## config.mk

```make
export PLATFORM = ihp-sg13g2
export DESIGN_NAME = popcount_index_stream
export DESIGN_NICKNAME = d
export VERILOG_FILES = /design/src/rtl/popcount_index_stream_pkg.sv /design/src/rtl/popcount_index_stream_lsb_priority_encoder.sv /design/src/rtl/popcount_index_stream.sv
export SDC_FILE = /design/constraint.sdc
export NUM_CORES = 1
export LEC_CHECK = 0
export BUFFER_PORTS_ARGS = -buffer_cell sg13g2_buf_2
export CORE_UTILIZATION = 51
export CTS_BUF_LIST = sg13g2_buf_4
export DETAILED_ROUTE_END_ITERATION = 8
export PLACE_DENSITY = 0.78
export SYNTH_ARGS = -nofsm -noshare
export SYNTH_HDL_FRONTEND = slang
export SYNTH_SLANG_ARGS = --single-unit
```

## constraint.sdc

```tcl
create_clock -name clk -period 1.29 [get_ports clk]
set_input_delay 0.258 -clock clk [delete_from_list [all_inputs] [get_ports clk]]
set_output_delay 0.258 -clock clk [all_outputs]
set_load 0.01 [all_outputs]
```

## src/rtl/popcount_index_stream_pkg.sv

```systemverilog
// Shared types and default widths for the popcount index streamer.
// Defaults are derived from the vector width so the three stay consistent.
package popcount_index_stream_pkg;

  typedef enum logic {
    IDLE = 1'b0,
    EMIT = 1'b1
  } state_t;

  // Ceiling log2 usable in parameter expressions.
  function automatic int clog2(input int value);
    int result;
    int rem;
    result = 0;
    rem    = value - 1;
    while (rem > 0) begin
      result++;
      rem = rem >> 1;
    end
    return result;
  endfunction

  localparam int DEF_IN_SIZE  = 16;
  localparam int DEF_OUT_SIZE = clog2(DEF_IN_SIZE + 1);
  localparam int DEF_IDX_SIZE = clog2(DEF_IN_SIZE);

endpackage

```

## src/rtl/popcount_index_stream_lsb_priority_encoder.sv

```systemverilog
// Combinational lowest-set-bit finder; also returns the vector with that bit
// removed and whether at most one bit is set.
module lsb_priority_encoder
  import popcount_index_stream_pkg::*;
#(
  parameter int IN_SIZE  = DEF_IN_SIZE,
  parameter int IDX_SIZE = DEF_IDX_SIZE
) (
  input  logic [IN_SIZE-1:0]  vec,
  output logic [IDX_SIZE-1:0] idx,
  output logic                any,
  output logic                single,
  output logic [IN_SIZE-1:0]  cleared
);

  // Scanning from the top lets the lowest set bit win the last assignment.
  always_comb begin
    // NOTE: a default before the loop keeps this purely combinational (no latch).
    idx = '0;
    for (int i = IN_SIZE - 1; i >= 0; i--) begin
      if (vec[i]) idx = IDX_SIZE'(i);
    end
  end

  assign cleared = vec & (vec - IN_SIZE'(1));
  assign any     = |vec;
  assign single  = ~|cleared;

endmodule

```

## src/rtl/popcount_index_stream.sv

```systemverilog
// Expands a captured vector into a handshake stream of set-bit indices,
// lowest first, each beat tagged with its 1-based ordinal.
module popcount_index_stream
  import popcount_index_stream_pkg::*;
#(
  parameter int IN_SIZE  = DEF_IN_SIZE,
  parameter int OUT_SIZE = DEF_OUT_SIZE,
  parameter int IDX_SIZE = DEF_IDX_SIZE
) (
  input  logic                clk,
  input  logic                rst_n,
  input  logic                in_valid,
  output logic                in_ready,
  input  logic [IN_SIZE-1:0]  A,
  output logic                out_valid,
  input  logic                out_ready,
  output logic [IDX_SIZE-1:0] out_index,
  output logic                out_last,
  output logic                out_empty,
  output logic [OUT_SIZE-1:0] count
);

  state_t                state_q, state_d;
  logic [IN_SIZE-1:0]    shadow_q, shadow_d;
  logic [OUT_SIZE-1:0]   ordinal_q, ordinal_d;

  logic [IDX_SIZE-1:0]   lsb_idx;
  logic                  lsb_any;
  logic                  lsb_single;
  logic [IN_SIZE-1:0]    lsb_cleared;

  lsb_priority_encoder #(
    .IN_SIZE  (IN_SIZE),
    .IDX_SIZE (IDX_SIZE)
  ) u_lsb_enc (
    .vec     (shadow_q),
    .idx     (lsb_idx),
    .any     (lsb_any),
    .single  (lsb_single),
    .cleared (lsb_cleared)
  );

  always_ff @(posedge clk or negedge rst_n) begin
    if (!rst_n) begin
      state_q   <= IDLE;
      shadow_q  <= '0;
      ordinal_q <= '0;
    end else begin
      // NOTE: non-blocking updates so every register samples pre-edge values.
      state_q   <= state_d;
      shadow_q  <= shadow_d;
      ordinal_q <= ordinal_d;
    end
  end

  always_comb begin
    state_d   = state_q;
    shadow_d  = shadow_q;
    ordinal_d = ordinal_q;
    case (state_q)
      IDLE: begin
        if (in_valid) begin
          shadow_d  = A;
          ordinal_d = OUT_SIZE'(1);
          state_d   = EMIT;
        end
      end
      EMIT: begin
        if (out_ready) begin
          // A zero vector also reports single, so its lone beat ends the stream.
          if (lsb_single) begin
            shadow_d  = '0;
            ordinal_d = '0;
            state_d   = IDLE;
          end else begin
            shadow_d  = lsb_cleared;
            ordinal_d = ordinal_q + OUT_SIZE'(1);
          end
        end
      end
    endcase
  end

  // Outputs decode from registered state, so reset clears them asynchronously.
  always_comb begin
    in_ready  = (state_q == IDLE);
    out_valid = 1'b0;
    out_index = '0;
    out_last  = 1'b0;
    out_empty = 1'b0;
    count     = '0;
    if (state_q == EMIT) begin
      out_valid = 1'b1;
      out_index = lsb_idx;
      out_last  = lsb_single;
      out_empty = !lsb_any;
      count     = lsb_any ? ordinal_q : '0;
    end
  end

endmodule

```

==> results.tsv, run 1 <==
metric	value	unit
Area after DPL	3150	um2
CTS Buffer Depth	2	
count of cell types in the netlist	26	
vias per cell	5.87	
register area share after synthesis	40.5	%
hold slack	0.220	ns
final non-filler cell total	273	
Non-Filler Cell Area, Final	3370	um2
Syn Std Cell Area	2660	um2
PwrDens	1120	nW/um2
Total Power	3.78	mW
diode count	0	
per-cell routed wire length	21.9	um
final worst slack	-0.233	ns
DRC Markers	0	
Slew @ Worst Pin	0.222	ns
Mean Syn Cell Area	13.3	um2
Hold Vio Cnt, Final	0	
clk sinks	22	
top_reg_cell synth	dfrbpq_1	
Root Driver	buf_4	
RSZ-0062 raised after global routing	true	
initial antenna violation count	0	
leading area contributor after synthesis	dfrbpq_1	
IO Pins	33	
share of layout cells above drive strength 1	25.6	%
gp weighted congestion	0.469	
CTS tree	done	
worst-path fanout max	4	
final worst-path cycle share	118	%
Placed Instances	259	
Global Route Usage Sum	7.63	%
TritonCTS Buffers	5	
crit path launch type	flip-flop	
final count of negative-setup-slack endpoints	16	
Highest Clock Rate	0.657	GHz
Routed WL	5970	um
initial core utilization	54.7	%
post-synthesis register bit count	22	
DR pass1 iterations	4	
clock slew at reported path FFs	0.04	ns
Worst Path Arrival	1.26	ns
Vias	1603	
status	complete, but fails checks	
critical path class	reg -> out	
Starting DRT DRC Count	143	
Layout Area Growth over Synthesis	26.8	%
Die ar.	11500	um2
die width	107	um
max-cap violations	0	
post-synth top area share	40.5	%
DP HPWL	4590	um
failing checks	negative setup slack	
final slew viol count	0	
static leakage	110	nW
die height	107	um
CP Capture Type	output pin	
Core Region	4870	um2
Rows	18	
tap cells	0	
Rel. slew slack	91.2	%
first-pass GRT wire length	9550	um
Syn Inst Count	200	
Ys Warns	1	
Layout Skew	0.00540	ns
peak supply drop	10.0	mV
Req. time, crit path	1.03	ns
Worst Hold Class	in -> reg	
layout net count	292	
Overflow after GRT	0	
Tmin final	1.52	ns
vias in the first global route	1569	
post-synthesis net count	220	
H-tree depth	2	
ranking of synthesized cells by area	dfrbpq_1 40%, o21ai_1 13%, nand2_1 6.0%	
max-fanout violation count	0	
Clock Latency Late Sink	0.19	ns
IO buf count	32	
antenna-violating nets left	0	
largest net degree at the start of global routing	9	
cells in the mapped netlist, drive strengths merged (6+ instances only):
master and number:
o21ai 39, a21oi 8, nor4 9, dfrbpq 22
inv 20, nor3 6, buf 8, nand2 22
nor2 17, and2 6, or2 7, nand2b 7
a22oi 9
repair_timing:
item,4_1_cts,5_1_grt
setup endpoints to repair,17,19
pin swaps,11,9
gates resized for setup,19,7
hold buffers,0,0
setup buffers,5,3
logic make-up after synthesis:
logic type,Yosys count,share of synthesized area [%]
and+or+nand+nor,88,30.0
AOI/OAI and AO/OA,61,22.2
buffers and inverters,28,6.61
DFF,22,40.5
muxes,1,0.682
report_power, final:
part	internal, mW	switching (mW)	total, mW
clock network	0.150	0.148	0.298
registers	1.30	0.172	1.47
logic	0.901	1.10	2.01
total	2.35	1.42	3.77
placed cells by master (no fill, tap or decap):
| master | synthesis | routed |
|---|---|---|
| nor2_1 | 17 | 12 |
| and4_1 | 1 | 1 |
| a21o_1 | 3 | 3 |
| nor3_2 | 0 | 1 |
| nand2_1 | 22 | 20 |
| buf_2 | 1 | 42 |
| nor2b_1 | 2 | 1 |
| nand4_1 | 2 | 2 |
| buf_4 | 1 | 5 |
| or4_1 | 1 | 1 |
| inv_1 | 20 | 23 |
| nor2b_2 | 0 | 1 |
| nand2_2 | 0 | 2 |
| and3_1 | 3 | 3 |
| a21oi_2 | 0 | 1 |
| nor4_1 | 7 | 6 |
| nor2_2 | 0 | 5 |
| nor3_1 | 6 | 5 |
| nand3_1 | 3 | 3 |
| a21oi_1 | 8 | 7 |
| and2_1 | 6 | 6 |
| a22oi_1 | 9 | 9 |
| buf_8 | 0 | 1 |
| dfrbpq_1 | 22 | 13 |
| a221oi_1 | 2 | 2 |
| buf_1 | 6 | 30 |
| nand2b_1 | 7 | 7 |
| mux2_1 | 1 | 1 |
| or3_1 | 2 | 2 |
| o21ai_1 | 39 | 39 |
| dfrbpq_2 | 0 | 9 |
| nor4_2 | 2 | 3 |
| or2_1 | 7 | 7 |
worst paths after layout:
| path | to | depth (start not counted) | from | slack [ns] |
|---|---|---|---|---|
| min in group asynchronous | ordinal_q[2] | 1 | rst_n | 0.29 |
| worst min register to register | ordinal_q[2] | 2 | ordinal_q[2] | 0.33 |
| worst min-delay path | shadow_q[3] | 3 | A[3] | 0.22 |
| max in group asynchronous | shadow_q[10] | 2 | rst_n | 0.70 |
| worst max-delay path | out_last | 6 | shadow_q[7] | -0.23 |
| worst max register to register | ordinal_q[2] | 7 | shadow_q[7] | -0.04 |
routing by layer:
metal / wire length, um / global-route usage, % / part of all wire (%) / vias to the layer above
Metal5: 0 / 0 / 0 / -
Metal4: 448 / 0.213 / 7.5 / 0
Metal3: 2460 / 11.1 / 41 / 64
Metal2: 3060 / 20.4 / 51 / 684
Metal1: - / - / - / 855
critical path, stage by stage (launching register included):
cell and delay, ns:
dfrbpq_1 0.19, nor4_2 0.22, and4_1 0.23, a21o_1 0.12, nand4_1 0.15, nor2_2 0.07
buf_2 0.09
layout make-up:
type | instances | area (um2)
timing repair buffer | 73 | 622
fill | 253 | 1490
inverter | 20 | 109
sequential | 22 | 1090
multi-input combinational | 150 | 1460
clock inverter | 3 | 16.3
clock buffer | 5 | 72.6
metrics by stage:
step,utilization (%),setup slack (ns),TNS (ns)
after CTS,68.6,-0.212,-1.45
final,69.4,-0.233,-1.41
after global routing,69.4,-0.354,-3.14
after global placement,64.8,0.0167,0
after floorplan,-,-0.00298,-0.00298
after detailed placement,64.8,-0.0221,-0.0975
flip-flops by register name, summed over array words and instances (netlist names):
name	count
ordinal_q	5
state_q	1
shadow_q	16
Power figures use the tool's default switching activity.
==> run 2, diff against run 1 <==
--- a/config.mk
+++ b/config.mk
@@ -5,11 +5,13 @@
 export SDC_FILE = /design/constraint.sdc
 export NUM_CORES = 1
 export LEC_CHECK = 0
+export ABC_AREA = 1
 export BUFFER_PORTS_ARGS = -buffer_cell sg13g2_buf_2
 export CORE_UTILIZATION = 51
 export CTS_BUF_LIST = sg13g2_buf_4
 export DETAILED_ROUTE_END_ITERATION = 8
-export PLACE_DENSITY = 0.78
+export GPL_TIMING_DRIVEN = 1
+export PLACE_DENSITY = 0.79
 export SYNTH_ARGS = -nofsm -noshare
 export SYNTH_HDL_FRONTEND = slang
 export SYNTH_SLANG_ARGS = --single-unit
==> run 2 against run 1 <==
- the flow still finishes with violations (negative setup slack)
- die area fell by 2.6%
- synthesized area decreased by 3.9%
- largest cell class unchanged
- final area up 3.7%
- critical path type unchanged
- clock power is 3% higher
- sequential share of layout area fell by 1.4 points
- first-iteration DRC count shrank 32%
- critical endpoint unchanged
- global-route usage is 0.090 points higher
- non-clock buffer count increased by 20
==> results.tsv, run 2 <==
metric	value	unit
largest net degree at the start of global routing	9	
Highest Clock Rate	0.598	GHz
Root Driver	buf_4	
most common cell in the synthesized netlist	nand2_1	
die width	106	um
Req. time, crit path	1.03	ns
CTS Buffer Depth	2	
Tmin final	1.67	ns
Clock Latency Late Sink	0.20	ns
critical path class	reg -> out	
post-synth top area share	42.1	%
H-tree depth	2	
antenna-violating nets left	0	
crit path launch type	flip-flop	
count of cell types in the netlist	19	
leading area contributor after synthesis	dfrbpq_1	
clock slew at reported path FFs	0.04	ns
Critical R2R Launch	shadow_q[4]	
post-cts hold buffer count	0	
initial core utilization	53.3	%
Area after DPL	3180	um2
final count of negative-setup-slack endpoints	15	
failing checks	negative setup slack	
register area share after synthesis	42.1	%
Worst Hold Class	in -> reg	
PwrDens	592	nW/um2
Starting DRT DRC Count	97	
hold slack	0.204	ns
Non-Filler Cell Area, Final	3500	um2
peak supply drop	4.89	mV
CTS tree	done	
ranking of synthesized cells by area	dfrbpq_1 42%, nand2_1 12%, a21oi_1 7.1%	
synth cell count leaders	44 x nand2_1, 31 x inv_1, 22 x dfrbpq_1, 20 x a21oi_1	
tap cells	0	
Place WS	-0.117	ns
largest registers	shadow_q: 16 flops, ordinal_q: 5 flops, state_q: 1 flops	
top_reg_cell synth	dfrbpq_1	
Global Route Usage Sum	7.72	%
Ys Warns	1	
worst-path fanout max	5	
IO buf count	32	
Final Util	72.9	%
first-pass GRT wire length	9420	um
final worst slack	-0.383	ns
Rows	18	
Rel. slew slack	90.1	%
vias in the first global route	1633	
clk sinks	22	
die height	106	um
Syn Inst Count	204	
Slew @ Worst Pin	0.249	ns
initial antenna violation count	0	
layout net count	317	
Hold Vio Cnt, Final	0	
post-synthesis register bit count	22	
final worst-path cycle share	130	%
gp weighted congestion	0.495	
DP HPWL	4470	um
Layout Area Growth over Synthesis	36.7	%
most frequent cells in the layout	57 x buf_1, 36 x buf_2, 30 x inv_1	
static leakage	98.4	nW
Die ar.	11200	um2
vias per cell	5.56	
share of layout cells above drive strength 1	32.7	%
diode count	0	
Vias	1652	
Worst Path Arrival	1.42	ns
Setup TNS	-1.74	ns
max-cap violations	0	
IO Pins	33	
DRC Markers	0	
crit path launch	shadow_q[4]	
Hold Startpoint	out_ready	
fillers	257	
CP Capture Type	output pin	
status	complete, but fails checks	
per-cell routed wire length	19.7	um
DR pass1 iterations	4	
Core Region	4800	um2
post-synthesis net count	224	
most common cell after layout, fill and taps aside	buf_1	
final slew viol count	0	
Routed WL	5850	um
Mean Syn Cell Area	12.5	um2
Layout Skew	0.00270	ns
Overflow after GRT	0	
RSZ-0062 raised after global routing	true	
Syn Std Cell Area	2560	um2
max-fanout violation count	0	
max FFs per register	16	
most flop-heavy register	shadow_q	
TritonCTS Buffers	5	
## run 2: cell count changes in the layout (fill, tap and decap cells not counted), moves of 7 or more
cell	delta
or2_1	-7
buf_1	+27
a21oi_1	+7
nor2_2	+11
nand2_2	+19
o21ai_1	-20
inv_1	+7
## run 2: worst paths after layout
check | endpoint | slack (ns) | depth (start not counted)
worst max-delay path | out_last | -0.38 | 10
min in group asynchronous | ordinal_q[1] | 0.31 | 1
max in group asynchronous | shadow_q[2] | 0.66 | 2
worst max register to register | ordinal_q[1] | -0.15 | 11
worst min register to register | ordinal_q[0] | 0.34 | 2
worst min-delay path | state_q | 0.20 | 2
## run 2: critical path, stage by stage, from the launching register on
cell      delay (ns)
dfrbpq_2        0.19
nor2_2          0.07
nand3_1         0.13
nor2_2          0.15
nand2_2         0.09
o21ai_1         0.13
nand2_1         0.08
nor2_1          0.07
nand3b_1        0.14
nor2_2          0.08
buf_2           0.10
## run 2: logic make-up (layout without fill, tap and decap cells)
logic type      Yosys count  after routing  synth area share [%]
simple gates             89             89                  27.8
compound gates           50             50                  19.2
buf+inv                  40            133                  9.15
flops                    22             22                  42.1
xor+xnor                  3              3                  1.70
## run 2: stage by stage
step	total power [mW]	std cells
floorplan	1.43	204
global placement	1.65	281
detailed placement	1.66	281
CTS	2.04	292
global route	2.19	297
finish	2.07	297
## run 2: metal layers
| layer | wire (um) | GRT usage (%) |
|---|---|---|
| Metal3 | 2560 | 12.0 |
| Metal2 | 3110 | 19.9 |
| Metal5 | 0 | 0 |
| Metal4 | 179 | 0.0438 |
## run 2: where the power goes
group          internal (mW)  total (mW)  switching [mW]
Clock                  0.148       0.307           0.159
Sequential              1.09        1.14          0.0510
Combinational          0.281       0.624           0.344
## run 2: timing repair
| item | CTS | global route |
|---|---|---|
| gates resized for setup | 36 | 13 |
| pin swaps | 1 | 9 |
| setup buffers | 5 | 8 |
| setup endpoints to repair | 16 | 18 |
## run 2: final cells by class
cell class | instances | area, um2 | area share [%]
inverters | 33 | 189 | 5.39
flip-flops and latches | 22 | 1090 | 31.1
repair buffers | 93 | 740 | 21.2
clock buffers | 5 | 72.6 | 2.07
multi-input cells | 142 | 1400 | 40.0
clock inverters | 2 | 10.9 | 0.311
==> run 3, diff against run 2 <==
--- a/config.mk
+++ b/config.mk
@@ -11,7 +11,7 @@
 export CTS_BUF_LIST = sg13g2_buf_4
 export DETAILED_ROUTE_END_ITERATION = 8
 export GPL_TIMING_DRIVEN = 1
-export PLACE_DENSITY = 0.79
+export PLACE_DENSITY_LB_ADDON = 0.1
 export SYNTH_ARGS = -nofsm -noshare
 export SYNTH_HDL_FRONTEND = slang
 export SYNTH_SLANG_ARGS = --single-unit
==> run 3 against run 2 <==
- the flow still finishes with violations (negative setup slack)
- count of clock-buffer cells in the layout did not move
- setup slack got worse by 0.061 ns
- global-route usage rose by 0.42 points
- utilization rose by 3.7 points
==> results.tsv, run 3 (synthesis results as in run 2) <==
metric	value	unit
status	complete, but fails checks	
failing checks	negative setup slack	
tap cells	0	
Starting DRT DRC Count	89	
max-fanout violation count	0	
layout net count	337	
final worst-path cycle share	134	%
final worst slack	-0.444	ns
most common cell after layout, fill and taps aside	buf_1	
DR pass1 iterations	4	
Worst Hold Class	in -> reg	
Core Region	4800	um2
largest registers	shadow_q: 16 flops, ordinal_q: 5 flops, state_q: 1 flops	
most frequent cells in the layout	74 x buf_1, 38 x buf_2, 30 x inv_1	
Layout Skew	0.00213	ns
first-pass GRT wire length	9860	um
vias per cell	5.58	
H-tree depth	2	
Slew @ Worst Pin	0.231	ns
vias in the first global route	1686	
Total Power	2.12	mW
Vias	1770	
clk sinks	22	
Overflow after GRT	0	
IO Pins	33	
CTS Buffer Depth	2	
final slew viol count	0	
Worst Path Arrival	1.48	ns
clock power share	14.8	%
most flop-heavy register	shadow_q	
die height	106	um
CTS tree	done	
peak supply drop	5.68	mV
antenna-violating nets left	0	
slowest CP cell	dfrbpq_1	
Worst path max stage delay	0.19	ns
Hold Vio Cnt, Final	0	
Die ar.	11200	um2
share of layout cells above drive strength 1	32.5	%
largest net degree at the start of global routing	9	
Clock Latency Late Sink	0.20	ns
Global Route Usage Sum	8.14	%
DP HPWL	4660	um
part of the power in registers	53.8	%
internal power	1.53	mW
CP Capture Type	output pin	
RSZ-0062 raised after global routing	true	
post-cts hold buffer count	0	
crit path launch type	flip-flop	
TritonCTS Buffers	5	
final non-filler cell total	317	
Layout Area Growth over Synthesis	43.7	%
die width	106	um
PwrDens	577	nW/um2
critical path class	reg -> out	
crit path buf inv count	2	
Highest Clock Rate	0.577	GHz
max FFs per register	16	
per-cell routed wire length	21.2	um
Req. time, crit path	1.03	ns
Root Driver	buf_4	
Top delay family on crit path	simple AND/OR/NAND/NOR gates	
gp weighted congestion	0.489	
final count of negative-setup-slack endpoints	16	
P_sw	0.590	mW
Placed Instances	283	
clock slew at reported path FFs	0.05	ns
DRC Markers	0	
Setup TNS	-2.59	ns
switch share	27.8	%
Gate power share	31.4	%
Routed WL	6720	um
worst-path fanout max	5	
diode count	0	
initial core utilization	53.3	%
IO buf count	32	
Rel. slew slack	90.8	%
max-cap violations	0	
initial antenna violation count	0	
static leakage	95.9	nW
Rows	18	
critical path cell sequence	nor2_2 -> nand3_1 -> nor2_2 -> buf_1 -> nor2_1 -> nor3_2 -> nand2_1 -> nor2_2 -> nand3b_1 -> nor2_2 -> buf_2	
Top cell by count, worst path	nor2_2	
Tmin final	1.73	ns
## run 3: cell count changes in the layout (fill, tap and decap cells not counted), sizes merged
cell  previous run  this run
buf             98       118
## run 3: worst register-to-register path: cells and delay by family (launching register included)
family                 cells  stage delay [ns]
DFF                        1             0.19
and+or+nand+nor            9             0.84
AOI/OAI and AO/OA          1             0.06
buffers and inverters      3             0.29
## run 3: final cells by class
| type | instances | area, um2 |
|---|---|---|
| clock inverter | 2 | 10.9 |
| fill | 214 | 1120 |
| multi-input combinational | 142 | 1410 |
| timing repair buffer | 113 | 905 |
| sequential | 22 | 1090 |
| clock buffer | 5 | 72.6 |
| inverter | 33 | 189 |
## run 3: worst paths after layout
kind	start	to	cells after the start	slack (ns)
worst max-delay path	shadow_q[4]	out_last	11	-0.44
worst min-delay path	out_ready	state_q	2	0.20
worst max register to register	shadow_q[4]	ordinal_q[2]	13	-0.21
worst min register to register	ordinal_q[0]	ordinal_q[0]	2	0.34
max in group asynchronous	rst_n	shadow_q[11]	2	0.70
min in group asynchronous	rst_n	shadow_q[1]	1	0.29
## run 3: what timing repair did
action                                  CTS  global route
endpoints found under the hold margin     0             0
setup buffers                            63            12
endpoints found under the setup margin   16            17
resized for setup                        24            32
pin swaps                                 5            18
## run 3: power groups by stage
| stage | Clock (mW) | Sequential (mW) | Combinational, mW |
|---|---|---|---|
| floorplan | 0 | 1.13 | 0.296 |
| global route | 0.349 | 1.15 | 0.728 |
| CTS | 0.315 | 1.13 | 0.583 |
| finish | 0.314 | 1.14 | 0.666 |
| global placement | 0 | 1.14 | 0.511 |
| detailed placement | 0 | 1.14 | 0.528 |
## run 3: routing by layer
| layer | routed length [um] | GRT usage (%) | up-vias |
|---|---|---|---|
| Metal1 | - | - | 903 |
| Metal4 | 485 | 0.482 | 0 |
| Metal3 | 2570 | 11.4 | 87 |
| Metal5 | 0 | 0 | - |
| Metal2 | 3660 | 22.1 | 780 |
## run 3: stage by stage
step | utilization [%] | setup slack [ns] | hold WS, ns | instance area (um2)
finish | 76.6 | -0.444 | 0.202 | 3680
global route | 76.6 | -0.559 | 0.191 | 3680
CTS | 72.8 | -0.361 | 0.197 | 3490
detailed placement | 66.5 | -0.144 | 0.322 | 3190
floorplan | - | -0.0345 | 0.293 | 2560
global placement | 66.5 | -0.0811 | 0.315 | 3190
